## config.mk

```make
export PLATFORM = asap7
export DESIGN_NAME = hex_display_ctrl
export DESIGN_NICKNAME = d
export VERILOG_FILES = /design/src/rtl/hex_display_ctrl_pkg.sv /design/src/rtl/hex_display_ctrl_seg7_lut.sv /design/src/rtl/hex_display_ctrl.sv
export SDC_FILE = /design/constraint.sdc
export NUM_CORES = 1
export LEC_CHECK = 0
export ABC_AREA = 1
export BUFFER_PORTS_ARGS = -buffer_cell BUFx2_ASAP7_75t_R
export CORE_MARGIN = 1.2
export CORE_UTILIZATION = 25
export CORNER = TC
export CTS_CLUSTER_DIAMETER = 25
export DETAILED_ROUTE_END_ITERATION = 16
export MAX_ROUTING_LAYER = M5
export SETUP_SLACK_MARGIN = 50.0
export SYNTH_ARGS = -nofsm -noshare
export SYNTH_HDL_FRONTEND = slang
export SYNTH_SLANG_ARGS = --single-unit
```

## constraint.sdc

```tcl
# times in ps, capacitances in fF
create_clock -name clk -period 320 [get_ports clk]
set_input_delay 16 -clock clk [delete_from_list [all_inputs] [get_ports clk]]
set_output_delay 16 -clock clk [all_outputs]
set_load 5 [all_outputs]
```

## src/rtl/hex_display_ctrl_pkg.sv

```systemverilog
// Shared constants, FSM encoding and segment table for the six-digit hex display controller.
package hex_display_ctrl_pkg;

    localparam int         NUM_DIGITS = 6;
    localparam logic [6:0] SEG_BLANK  = 7'h7F;
    localparam logic [6:0] SEG_ZERO   = 7'h40;

    typedef enum logic [1:0] {
        ST_IDLE,
        ST_DECODE,
        ST_COMMIT,
        ST_HOLD
    } state_t;

    // Active-high segment pattern, bit0 = a .. bit6 = g.
    function automatic logic [6:0] seg_active_high(input logic [3:0] nib);
        logic [6:0] pat;
        case (nib)
            4'h0:    pat = 7'h3F;
            4'h1:    pat = 7'h06;
            4'h2:    pat = 7'h5B;
            4'h3:    pat = 7'h4F;
            4'h4:    pat = 7'h66;
            4'h5:    pat = 7'h6D;
            4'h6:    pat = 7'h7D;
            4'h7:    pat = 7'h07;
            4'h8:    pat = 7'h7F;
            4'h9:    pat = 7'h6F;
            4'hA:    pat = 7'h77;
            4'hB:    pat = 7'h7C;
            4'hC:    pat = 7'h39;
            4'hD:    pat = 7'h5E;
            4'hE:    pat = 7'h79;
            default: pat = 7'h71;
        endcase
        return pat;
    endfunction

endpackage

```

## src/rtl/hex_display_ctrl_seg7_lut.sv

```systemverilog
// Combinational nibble to active-low seven-segment decoder, shared by all digits.
module seg7_lut
    import hex_display_ctrl_pkg::*;
(
    input  logic [3:0] i_nib,
    output logic [6:0] o_seg
);

    assign o_seg = ~seg_active_high(i_nib);

endmodule

```

## src/rtl/hex_display_ctrl.sv

```systemverilog
// Six-digit hex display controller: captures a 24-bit word, decodes one digit per cycle into
// shadow registers, commits all digits on one edge, then holds the display for HOLD_CYCLES.
module hex_display_ctrl
    import hex_display_ctrl_pkg::*;
#(
    parameter int HOLD_CYCLES = 5000000
) (
    input  logic        clk,
    input  logic        rst_n,
    input  logic        in_valid,
    output logic        in_ready,
    input  logic [23:0] in_data,
    input  logic        blank_lz,
    output logic [6:0]  hex0,
    output logic [6:0]  hex1,
    output logic [6:0]  hex2,
    output logic [6:0]  hex3,
    output logic [6:0]  hex4,
    output logic [6:0]  hex5,
    output logic        busy
);

    localparam int             CNT_W     = (HOLD_CYCLES > 1) ? $clog2(HOLD_CYCLES) : 1;
    localparam logic [CNT_W-1:0] HOLD_LAST = (HOLD_CYCLES == 0) ? '0 : CNT_W'(HOLD_CYCLES - 1);

    state_t           r_state;
    logic [23:0]      r_data;
    logic [2:0]       r_idx;
    logic             r_lz_run;
    logic [CNT_W-1:0] r_cnt;
    logic             r_in_ready;
    logic [6:0]       r_shadow [NUM_DIGITS];
    logic [6:0]       r_hex    [NUM_DIGITS];

    logic             w_hs;
    logic [3:0]       w_nib;
    logic [6:0]       w_seg;
    logic             w_blank;
    logic [CNT_W-1:0] w_cnt_nxt;

    assign w_hs      = in_valid & r_in_ready;
    assign w_nib     = r_data[{r_idx, 2'b00} +: 4];
    assign w_blank   = r_lz_run && (w_nib == 4'h0) && (r_idx != 3'd0);
    assign w_cnt_nxt = (r_cnt == {CNT_W{1'b1}}) ? r_cnt : r_cnt + 1'b1;

    seg7_lut u_lut (
        .i_nib (w_nib),
        .o_seg (w_seg)
    );

    // in_ready is raised one cycle early so a new word is accepted on the very edge the
    // controller would otherwise fall back to IDLE, giving a period of 7 + HOLD_CYCLES.
    always_ff @(posedge clk) begin
        if (!rst_n) begin
            r_state    <= ST_IDLE;
            r_data     <= '0;
            r_idx      <= 3'd5;
            r_lz_run   <= 1'b0;
            r_cnt      <= '0;
            r_in_ready <= 1'b1;
            for (int i = 0; i < NUM_DIGITS; i++) begin
                r_shadow[i] <= SEG_ZERO;
                r_hex[i]    <= SEG_ZERO;
            end
        end else begin
            if (r_state == ST_COMMIT) begin
                for (int i = 0; i < NUM_DIGITS; i++) r_hex[i] <= r_shadow[i];
            end
            if (w_hs) begin
                r_data     <= in_data;
                r_lz_run   <= blank_lz;
                r_idx      <= 3'd5;
                r_in_ready <= 1'b0;
                r_state    <= ST_DECODE;
            end else begin
                case (r_state)
                    ST_IDLE: r_in_ready <= 1'b1;
                    ST_DECODE: begin
                        r_shadow[r_idx] <= w_blank ? SEG_BLANK : w_seg;
                        r_lz_run        <= w_blank;
                        if (r_idx == 3'd0) begin
                            r_state    <= ST_COMMIT;
                            r_in_ready <= (HOLD_CYCLES == 0);
                        end else begin
                            r_idx <= r_idx - 1'b1;
                        end
                    end
                    ST_COMMIT: begin
                        if (HOLD_CYCLES == 0) begin
                            r_state <= ST_IDLE;
                        end else begin
                            r_state    <= ST_HOLD;
                            r_cnt      <= '0;
                            r_in_ready <= (HOLD_CYCLES == 1);
                        end
                    end
                    ST_HOLD: begin
                        if (r_cnt == HOLD_LAST) begin
                            r_state <= ST_IDLE;
                        end else begin
                            r_cnt      <= w_cnt_nxt;
                            r_in_ready <= (w_cnt_nxt == HOLD_LAST);
                        end
                    end
                    default: r_state <= ST_IDLE;
                endcase
            end
        end
    end

    assign in_ready = r_in_ready;
    assign busy     = (r_state != ST_IDLE);
    assign hex0     = r_hex[0];
    assign hex1     = r_hex[1];
    assign hex2     = r_hex[2];
    assign hex3     = r_hex[3];
    assign hex4     = r_hex[4];
    assign hex5     = r_hex[5];

endmodule

```

==> results of run 1 <==
-- flip-flops by register name, indices dropped and copies added, names as in the netlist --
name	flops
r_hex	42
r_shadow	42
r_data	24
r_cnt	23
r_idx	3
r_state	2
in_ready	1
r_lz_run	1
-- cells in the mapped netlist (5+ instances only) --
cell,instances,share of area (%)
NOR2x1,64,5.5
OR3x1,21,1.8
NAND3x1,10,1.6
AO21x1,28,2.4
BUFx2,31,2.2
AO22x1,36,4.6
DFFHQNx1,138,39
OA211x2,13,1.5
AND3x1,26,2.2
AOI21x1,40,4.6
AOI22x1,12,1.7
XOR2x2,5,0.78
INVx1,132,5.6
OA21x2,42,4.2
AND2x2,37,3.2
NAND2x1,78,6.7
OAI21x1,59,6.7
BUFx3,7,0.60
-- placed cells by master (no fill, tap or decap), types with 12 or more instances in the layout --
cell type / netlist / final
AND2x4: 0 / 13
AOI21x1: 40 / 40
INVx1: 132 / 124
NAND2x2: 4 / 18
BUFx2: 31 / 151
AO22x1: 36 / 36
OA211x2: 13 / 13
AND3x1: 26 / 21
AND2x2: 37 / 24
AOI22x1: 12 / 12
BUFx3: 7 / 92
DFFHQNx1: 138 / 137
AO21x1: 28 / 28
OA21x2: 42 / 42
BUFx10: 0 / 21
OR3x1: 21 / 21
NAND2x1: 78 / 64
BUFx6f: 2 / 27
OAI21x1: 59 / 59
NOR2x1: 64 / 58
-- per-stage QoR --
step	utilization [%]	instance area, um^2	hold WS (ps)	setup TNS, ps	cells
finish	33.78	135.9	5.737	-200.9	1228
global route	33.78	135.9	0.3560	-687.4	1228
CTS	33.52	134.9	0.7786	-268.0	1224
detailed placement	29.30	117.9	44.09	-741.1	1084
global placement	29.30	117.9	44.10	-507.4	1084
floorplan	-	103.8	22.86	-78.88	818
-- cell type report --
class | instances | area [um^2] | area share [%]
tap | 148 | 4.316 | 3.175
clock buffer | 25 | 5.293 | 3.894
sequential | 138 | 40.26 | 29.62
multi-input combinational | 498 | 54.94 | 40.42
inverter | 140 | 6.546 | 4.816
timing repair buffer | 272 | 23.46 | 17.26
clock inverter | 7 | 1.123 | 0.8259
-- worst max-delay path: stages (launching register included) --
cell,delay (ps)
DFFHQNx1,63
BUFx6f,29
NAND2x2,19
INVx3,14
AOI22x1,17
NAND2x1,13
AOI21x1,22
BUFx3,31
AO21x1,27
NAND2x1,12
OAI21x1,14
OAI21x1,13
BUFx6f,23
OAI21x1,13
-- metal layers --
metal / global-route usage, % / vias to the layer above
M1: - / 3158
M2: 13.54 / 4079
M3: 10.92 / 259
M4: 1.447 / 45
M5: 1.374 / 0
M6: - / 0
M7: - / -
-- power by group through the flow --
stage	Combinational (mW)	Sequential (mW)	Clock, mW
after floorplan	0.146	0.560	0
final	0.219	0.546	0.583
after global routing	0.231	0.546	0.605
after CTS	0.215	0.546	0.588
after global placement	0.185	0.562	0
after detailed placement	0.186	0.562	0
-- logic make-up after synthesis --
kind of cell / Yosys count / synth area share [%]
compound gates: 235 / 26.47
xor+xnor: 6 / 0.9403
buf+inv: 182 / 9.503
flops: 138 / 39.32
simple gates: 257 / 23.76
-- timing repair --
item	in CTS	in global routing
pin swaps	36	28
hold buffers	78	1
hold endpoints to repair	30	1
cloned	3	0
resized for setup	40	15
endpoints found under the setup margin	70	72
setup buffers	27	3
-- how the worst max path moves through the flow --
stage,start,to,slack [ps]
finish,r_idx[0],r_shadow[0][3],-9
global route,r_idx[0],r_shadow[0][2],-22
CTS,r_idx[0],r_shadow[0][0],-12
detailed placement,r_idx[1],r_shadow[1][3],-23
global placement,r_idx[1],r_shadow[4][3],-17
floorplan,r_cnt[0],in_ready,-7
==> results.toml, run 1 <==
[setup_path]
reg2regPathDepth = 13
reg2reg_slack_ps = -9
path_max_fanout = 6
r2r_end = "r_shadow[0][3]"
critPathCaptureType = "flop"
startpoint_type = "flop"
worstReg2RegStart = "r_idx[0]"
critPathArrivalTime_ps = 400
crit_type = "reg -> reg"
cp.required_ps = 390

[sta]
fin_crit_sh_pct = 102.9
fmax_ghz = 3.037
rsz0062_at_grt = "yes"
setup_slack_ps = -9.324
slew_viol_final = 0
finalSetupViolCount = 35
skew_ps = 5.760
max-slew-margin-rel_pct = 55.96
hold_viol_final = 0
min_period_ps = 329.3
worst_slew_pin_slew_ps = 140.9

[floorplan]
num_rows = 74
die_h_um = 22.63
ios = 72
die_x_um = 22.63
core_um2 = 402.4
dieArea_um2 = 512.2
start_util_pct = 25.43

[detailed_routing]
dr.pass1.iters = 3
drt-total-wl_um = 2299
dr_wl_m3_um = 1095
route.detailed.drc = 0
top_layer_used = "M5"
wl_per_cell_um = 1.872
routed_via_density = 6.141
drtIter0Drc = 125
vias = 7541
ant_nets = 0
wl_m2_um = 1032
m4_length_um = 125

[synthesis]
syn_nets = 846
synth.distinct_cells = 34
synthFlopType = "DFFHQNx1"
yosysWarnings = 1
postSynthAreaPerCell_um2 = 0.1251
synth-seq-cells = 138
seq_area_frac_synth_pct = 39.32
synth_area_um2 = 102.3
postSynthCellCount = 818
synthArstFlopShare_pct = 0

[global_routing]
grt_usage_pct = 7.290
grt_pass1_vias = 7116
grt_overflow_total = 0
grt_pass1_wl_um = 3638
grt_max_degree = 48

[min_path]
holdPathEnd = "r_data[9]"
min_from = "in_data[9]"
holdPathStages = 5
min_path_type = "in -> reg"

[pwr]
ir_worst_vdd_uv = 3997
p_per_area_nw_per_um2 = 9918
power_frac_clock_pct = 43.2
p_leak_nw = 140.3
combPwrFrac_pct = 16.3
seq_power_share_pct = 40.5
p_sw_uw = 354.0
p_total_mw = 1.348
p_sw_share_pct = 26.26
p_int_uw = 994.0

[placed_design]
port_buffers = 71
dp_hpwl_um = 1670
pre_cts_slack_ps = -23.19
place_congestion = 0.5885

[run_status]
status = "complete, but fails checks"
violations = "setup timing"

[clocking]
clockBufferDepth = 2
cts_root_buf = "BUFx4"
cts_sinks = 138
htreeDepth = 4
cts_tree = "built"
numCtsBuffers = 17
clock_latency_ps = 86
clk_pin_slew_ps = 15

[cells_and_area]
diodes = 0
nets = 1095
layout-drive-gt1-share_pct = 42.22
syn_to_final_growth_pct = 32.82
nFillCells = 1874

[job]
drv_cap = 0
(Power assumes the default switching activity.)
==> inputs of run 2 (changes only) <==
--- a/config.mk
+++ b/config.mk
@@ -16,4 +16,6 @@
 export SETUP_SLACK_MARGIN = 50.0
 export SYNTH_ARGS = -nofsm -noshare
 export SYNTH_HDL_FRONTEND = slang
+export SYNTH_HIERARCHICAL = 1
+export SYNTH_MINIMUM_KEEP_SIZE = 0
 export SYNTH_SLANG_ARGS = --single-unit
==> results.toml, run 2 <==
[synthesis]
synth-adder-area-share_pct = 0
synth_top_area_share_pct = 39.14
synth-xor-area-share_pct = 1.404
synth_simple_gate_area_share_pct = 23.27
synthArstFlopShare_pct = 0
synth_comb_area_leader = "compound AO/OA/AOI/OAI gates"
synthFlopType = "DFFHQNx1"
yosysMostFrequentCell = "DFFHQNx1"
syn_nets = 827
postSynthAreaPerCell_um2 = 0.1287
synth_compound_area_share_pct = 26.48
postSynthCellCount = 799
synth-seq-cells = 138
synth.distinct_cells = 39
seq_area_frac_synth_pct = 39.14
yosys-top-cells-area = "DFFHQNx1 39%, NOR2x1 6.9%, OA21x2 6.9%"
yosys.area.top_type = "DFFHQNx1"
synth_area_um2 = 102.8
yosys-top-cells-count = "138 x DFFHQNx1, 131 x INVx1, 81 x NOR2x1"
yosysWarnings = 33

[cells_and_area]
final_cell_mix = "162 x BUFx2, 136 x DFFHQNx1, 125 x INVx1, 76 x BUFx3, 72 x NAND2x1"
layout-drive-gt1-share_pct = 45.09
syn_to_final_growth_pct = 31.02
stdcell_area_um2 = 134.7
nets = 1075
top_regs = "r_hex (42), r_shadow (42), r_data (24)"
mostFrequentLayoutCell = "BUFx2"
diodes = 0
nFillCells = 1855

[detailed_routing]
m4_length_um = 101
vias = 7319
route.detailed.drc = 0
ant_nets = 0
wl_per_cell_um = 1.890
wl_m2_um = 1070
routed_via_density = 6.059
drt-total-wl_um = 2283
dr.pass1.iters = 3
drtIter0Drc = 83
dr_wl_m3_um = 1058

[sta]
finalSetupViolCount = 42
rsz0062_at_grt = "yes"
whs_ps = 6.215
fin_crit_sh_pct = 109.7
slew_viol_final = 0
fmax_ghz = 2.848
max-slew-margin-rel_pct = 53.92
hold_viol_final = 0
worst_slew_pin_slew_ps = 147.5
setup_slack_ps = -31.10
min_period_ps = 351.1
skew_ps = 5.769

[placed_design]
pre_cts_slack_ps = -36.12
placed_cell_area_um2 = 115.8
place_congestion = 0.6003
port_buffers = 71
dp_hpwl_um = 1643

[global_routing]
grt_pass1_vias = 6955
grt_max_degree = 53
grt_overflow_total = 0
grt_usage_pct = 7.217
grt_pass1_wl_um = 3624

[clocking]
clockBufferDepth = 2
clk_pin_slew_ps = 15
numCtsBuffers = 17
cts_root_buf = "BUFx4"
cts_sinks = 138
htreeDepth = 4
cts_tree = "built"
clock_latency_ps = 86

[setup_path]
reg2regPathDepth = 16
path_max_fanout = 4
slowest_stage = "DFFHQNx1"
reg2reg_slack_ps = -31
startpoint_type = "flop"
critPathCaptureType = "flop"
crit_buf_inv = 5
cp.required_ps = 394
r2r_end = "r_shadow[1][6]"
critPathArrivalTime_ps = 425
max_stage_delay_ps = 60
worstReg2RegStart = "r_idx[0]"
crit_chain = "BUFx3, INVx2, BUFx6f, NAND2x2, NAND3x1, OAI21x1, OAI22x1, INVx2, NAND2x2, NOR2x2, OAI21x1, NAND2x1, OR3x1, AOI21x1, BUFx6f, AOI22x1"
crit_type = "reg -> reg"
crit_family = "buffers and inverters"

[run_status]
violations = "setup timing"
status = "complete, but fails checks"

[pwr]
p_total_mw = 1.369
ir_worst_vdd_uv = 3389
p_leak_nw = 138.3
p_per_area_nw_per_um2 = 10170

[min_path]
holdPathEnd = "r_data[16]"
min_path_type = "in -> reg"
holdPathStages = 5
min_from = "in_data[16]"

[job]
drv_cap = 0

[floorplan]
ios = 72
num_rows = 74
die_h_um = 22.68
dieArea_um2 = 514.3
start_util_pct = 25.48
core_um2 = 403.5
die_x_um = 22.68
## run 2: where the power goes
group / total [mW] / internal, mW / switching, mW
sequential: 0.545 / 0.535 / 0.00929
clock: 0.610 / 0.385 / 0.226
combinational: 0.214 / 0.102 / 0.113
total: 1.37 / 1.02 / 0.348
## run 2: worst max path at each step
stage / depth (start not counted) / from / slack [ps] / endpoint
6_report: 16 / r_idx[0] / -31 / r_shadow[1][6]
4_1_cts: 16 / r_idx[0] / -31 / r_shadow[1][6]
5_1_grt: 16 / r_idx[0] / -45 / r_shadow[1][6]
3_5_place_dp: 14 / r_idx[0] / -36 / r_shadow[2][0]
2_1_floorplan: 13 / r_idx[1] / -47 / r_shadow[5][6]
3_3_place_gp: 10 / r_idx[1] / -33 / r_shadow[2][0]
## run 2: per-stage QoR
stage / setup TNS (ps) / util, % / std cells
global route: -1409 / 33.38 / 1208
CTS: -820.5 / 32.97 / 1193
floorplan: -595.0 / - / 799
global placement: -1085 / 28.70 / 1051
finish: -797.2 / 33.38 / 1208
detailed placement: -1263 / 28.70 / 1051
## run 2: cell type report
type	count	area, um^2	area share [%]
Timing Repair Buffer	262	22.50	16.70
Clock buffer	26	5.686	4.222
Clock inverter	6	0.8602	0.6387
Inverter	143	6.751	5.012
Sequential cell	138	40.27	29.90
Multi-Input combinational cell	485	54.31	40.32
Tap cell	148	4.316	3.204
## run 2: tightest hold or removal path, cell delays in order
cell,delay [ps]
BUFx2,15
BUFx2,17
BUFx2,17
OA21x2,22
BUFx2,17
## run 2: logic make-up after synthesis
logic type | Yosys count
AO/OA/AOI/OAI | 233
XOR/XNOR | 9
buffers and inverters | 177
flip-flops | 138
AND/OR/NAND/NOR | 242
## run 2: repair_timing
| action | in CTS | in global routing |
|---|---|---|
| setup buffers | 27 | 4 |
| cloned | 4 | 0 |
| gates resized for setup | 36 | 10 |
| hold buffers | 79 | 11 |
| pin swaps | 57 | 36 |
| endpoints found under the setup margin | 67 | 70 |
| hold endpoints to repair | 45 | 11 |
## run 2: layer usage
layer | part of all wire (%) | global-route usage (%) | up-vias
M7 | 0 | - | -
M1 | - | - | 3074
M3 | 46 | 10.30 | 208
M5 | 2.3 | 1.508 | 0
M2 | 47 | 13.83 | 3990
M6 | 0 | - | 0
M4 | 4.4 | 1.462 | 47
==> inputs of run 3 (changes only) <==
==> constraint.sdc (replaced) <==
# times in ps, capacitances in fF
create_clock -name clk -period 408 [get_ports clk]
set_input_delay 20.4 -clock clk [delete_from_list [all_inputs] [get_ports clk]]
set_output_delay 20.4 -clock clk [all_outputs]
set_load 5 [all_outputs]
==> results.toml, run 3 (synthesis gave the netlist of run 2 again) <==
[detailed_routing]
dr.pass1.iters = 3
routed_via_density = 6.179
drt-total-wl_um = 2126
wl_per_cell_um = 1.867
drtIter0Drc = 68
vias = 7038
route.detailed.drc = 0
ant_nets = 0

[placed_design]
port_buffers = 71
dp_hpwl_um = 1553
place_congestion = 0.5895

[floorplan]
core_um2 = 403.5
die_h_um = 22.68
ios = 72
start_util_pct = 25.48
die_x_um = 22.68
dieArea_um2 = 514.3
num_rows = 74

[setup_path]
cp.required_ps = 482
reg2regPathDepth = 13
critPathArrivalTime_ps = 437
r2r_end = "r_shadow[1][6]"
path_max_fanout = 7
crit_type = "reg -> reg"
reg2reg_slack_ps = 45
startpoint_type = "flop"
worstReg2RegStart = "r_idx[0]"
critPathCaptureType = "flop"

[pwr]
p_leak_nw = 119.6
power_frac_clock_pct = 44.2
p_per_area_nw_per_um2 = 8222
combPwrFrac_pct = 14.4
p_int_uw = 764.8
p_sw_share_pct = 25.95
p_sw_uw = 268.0
seq_power_share_pct = 41.4
ir_worst_vdd_uv = 3196

[cells_and_area]
nets = 1006
top_regs = "r_hex (42), r_shadow (42), r_data (24)"
layout-drive-gt1-share_pct = 38.95
final_util_pct = 31.14
final_cell_mix = "148 x BUFx2, 136 x DFFHQNx1, 127 x INVx1, 80 x NOR2x1, 75 x NAND2x1"
syn_to_final_growth_pct = 22.21
diodes = 0
mostFrequentLayoutCell = "BUFx2"

[clocking]
cts_root_buf = "BUFx4"
clock_latency_ps = 86
clockBufferDepth = 2
clk_pin_slew_ps = 16
htreeDepth = 4
cts_tree = "built"
cts_sinks = 138
numCtsBuffers = 17

[sta]
finalSetupViolCount = 0
rsz0062_at_grt = "yes"
max-slew-margin-rel_pct = 51.45
hold_viol_final = 0
worst_slew_pin_slew_ps = 155.4
fmax_ghz = 2.757
min_period_ps = 362.7
fin_crit_sh_pct = 88.89
skew_ps = 6.752
slew_viol_final = 0
final.setup.tns_ps = 0

[global_routing]
grt_max_degree = 53
grt_pass1_wl_um = 3416
grt_usage_pct = 6.762
grt_pass1_vias = 6641
grt_overflow_total = 0

[job]
drv_cap = 0

[min_path]
min_path_type = "in -> reg"
holdPathStages = 5
holdPathEnd = "r_cnt[19]"
min_from = "rst_n"

[run_status]
status = "complete, no violations"
run 3: timing repair:
| action | 4_1_cts | 5_1_grt |
|---|---|---|
| setup buffers | 12 | 8 |
| pin swaps | 4 | 8 |
| hold buffers | 76 | 1 |
| endpoints found under the setup margin | 43 | 31 |
| cloned | 0 | 1 |
| resized for setup | 7 | 6 |
| endpoints found under the hold margin | 32 | 1 |
run 3: metal layers:
metal	global-route usage [%]	routed length, um	part of all wire (%)	vias to the layer above
M7	-	0	0	-
M6	-	0	0	0
M5	1.272	44	2.1	0
M4	1.288	99	4.7	38
M3	9.318	948	45	216
M2	13.55	1034	49	3845
M1	-	-	-	2939
run 3: worst max-delay path by stage:
stage | start | cells after the start | to | slack [ps]
final | r_idx[0] | 13 | r_shadow[1][6] | 45
after CTS | r_idx[1] | 13 | r_shadow[1][6] | 51
after detailed placement | r_idx[0] | 12 | r_shadow[2][6] | 16
after floorplan | r_idx[1] | 13 | r_shadow[5][6] | 41
after global routing | r_idx[0] | 13 | r_shadow[1][6] | 34
after global placement | r_idx[0] | 13 | r_shadow[3][6] | 20
run 3: critical path, stage by stage, from the launching register on:
cell and delay, ps:
DFFHQNx2 79, INVx3 22, OA21x2 27, OA21x2 17, OR3x1 35, AND2x4 31
INVx8 11, NOR2x2 13, OAI21x1 14, NAND2x1 11, OR3x1 30, AOI21x1 18
BUFx3 28, AOI22x1 11
run 3: final cells by class:
class	instances	area, um^2
Fill cell	1879	277.9
Inverter	143	6.736
Timing Repair Buffer	193	15.08
Sequential cell	138	40.27
Tap cell	148	4.316
Clock buffer	24	5.234
Multi-Input combinational cell	485	53.03
Clock inverter	8	0.9769
run 3: power groups by stage:
stage | registers [mW] | logic (mW) | clock network (mW)
after global placement | 0.440 | 0.124 | 0
after global routing | 0.427 | 0.157 | 0.476
after floorplan | 0.439 | 0.115 | 0
after CTS | 0.428 | 0.145 | 0.461
after detailed placement | 0.440 | 0.124 | 0
final | 0.428 | 0.148 | 0.457
run 3: stage by stage:
stage	hold slack (ps)	setup WS (ps)	total power [mW]	std cells	instance area (um^2)
after floorplan	31.24	40.82	0.5533	799	103.0
after global placement	49.01	19.79	0.5641	1009	111.4
after detailed placement	48.86	16.02	0.5645	1009	111.4
after CTS	0.1322	50.60	1.033	1129	124.5
after global routing	0.8627	33.66	1.061	1139	125.6
final	2.172	45.32	1.033	1139	125.6
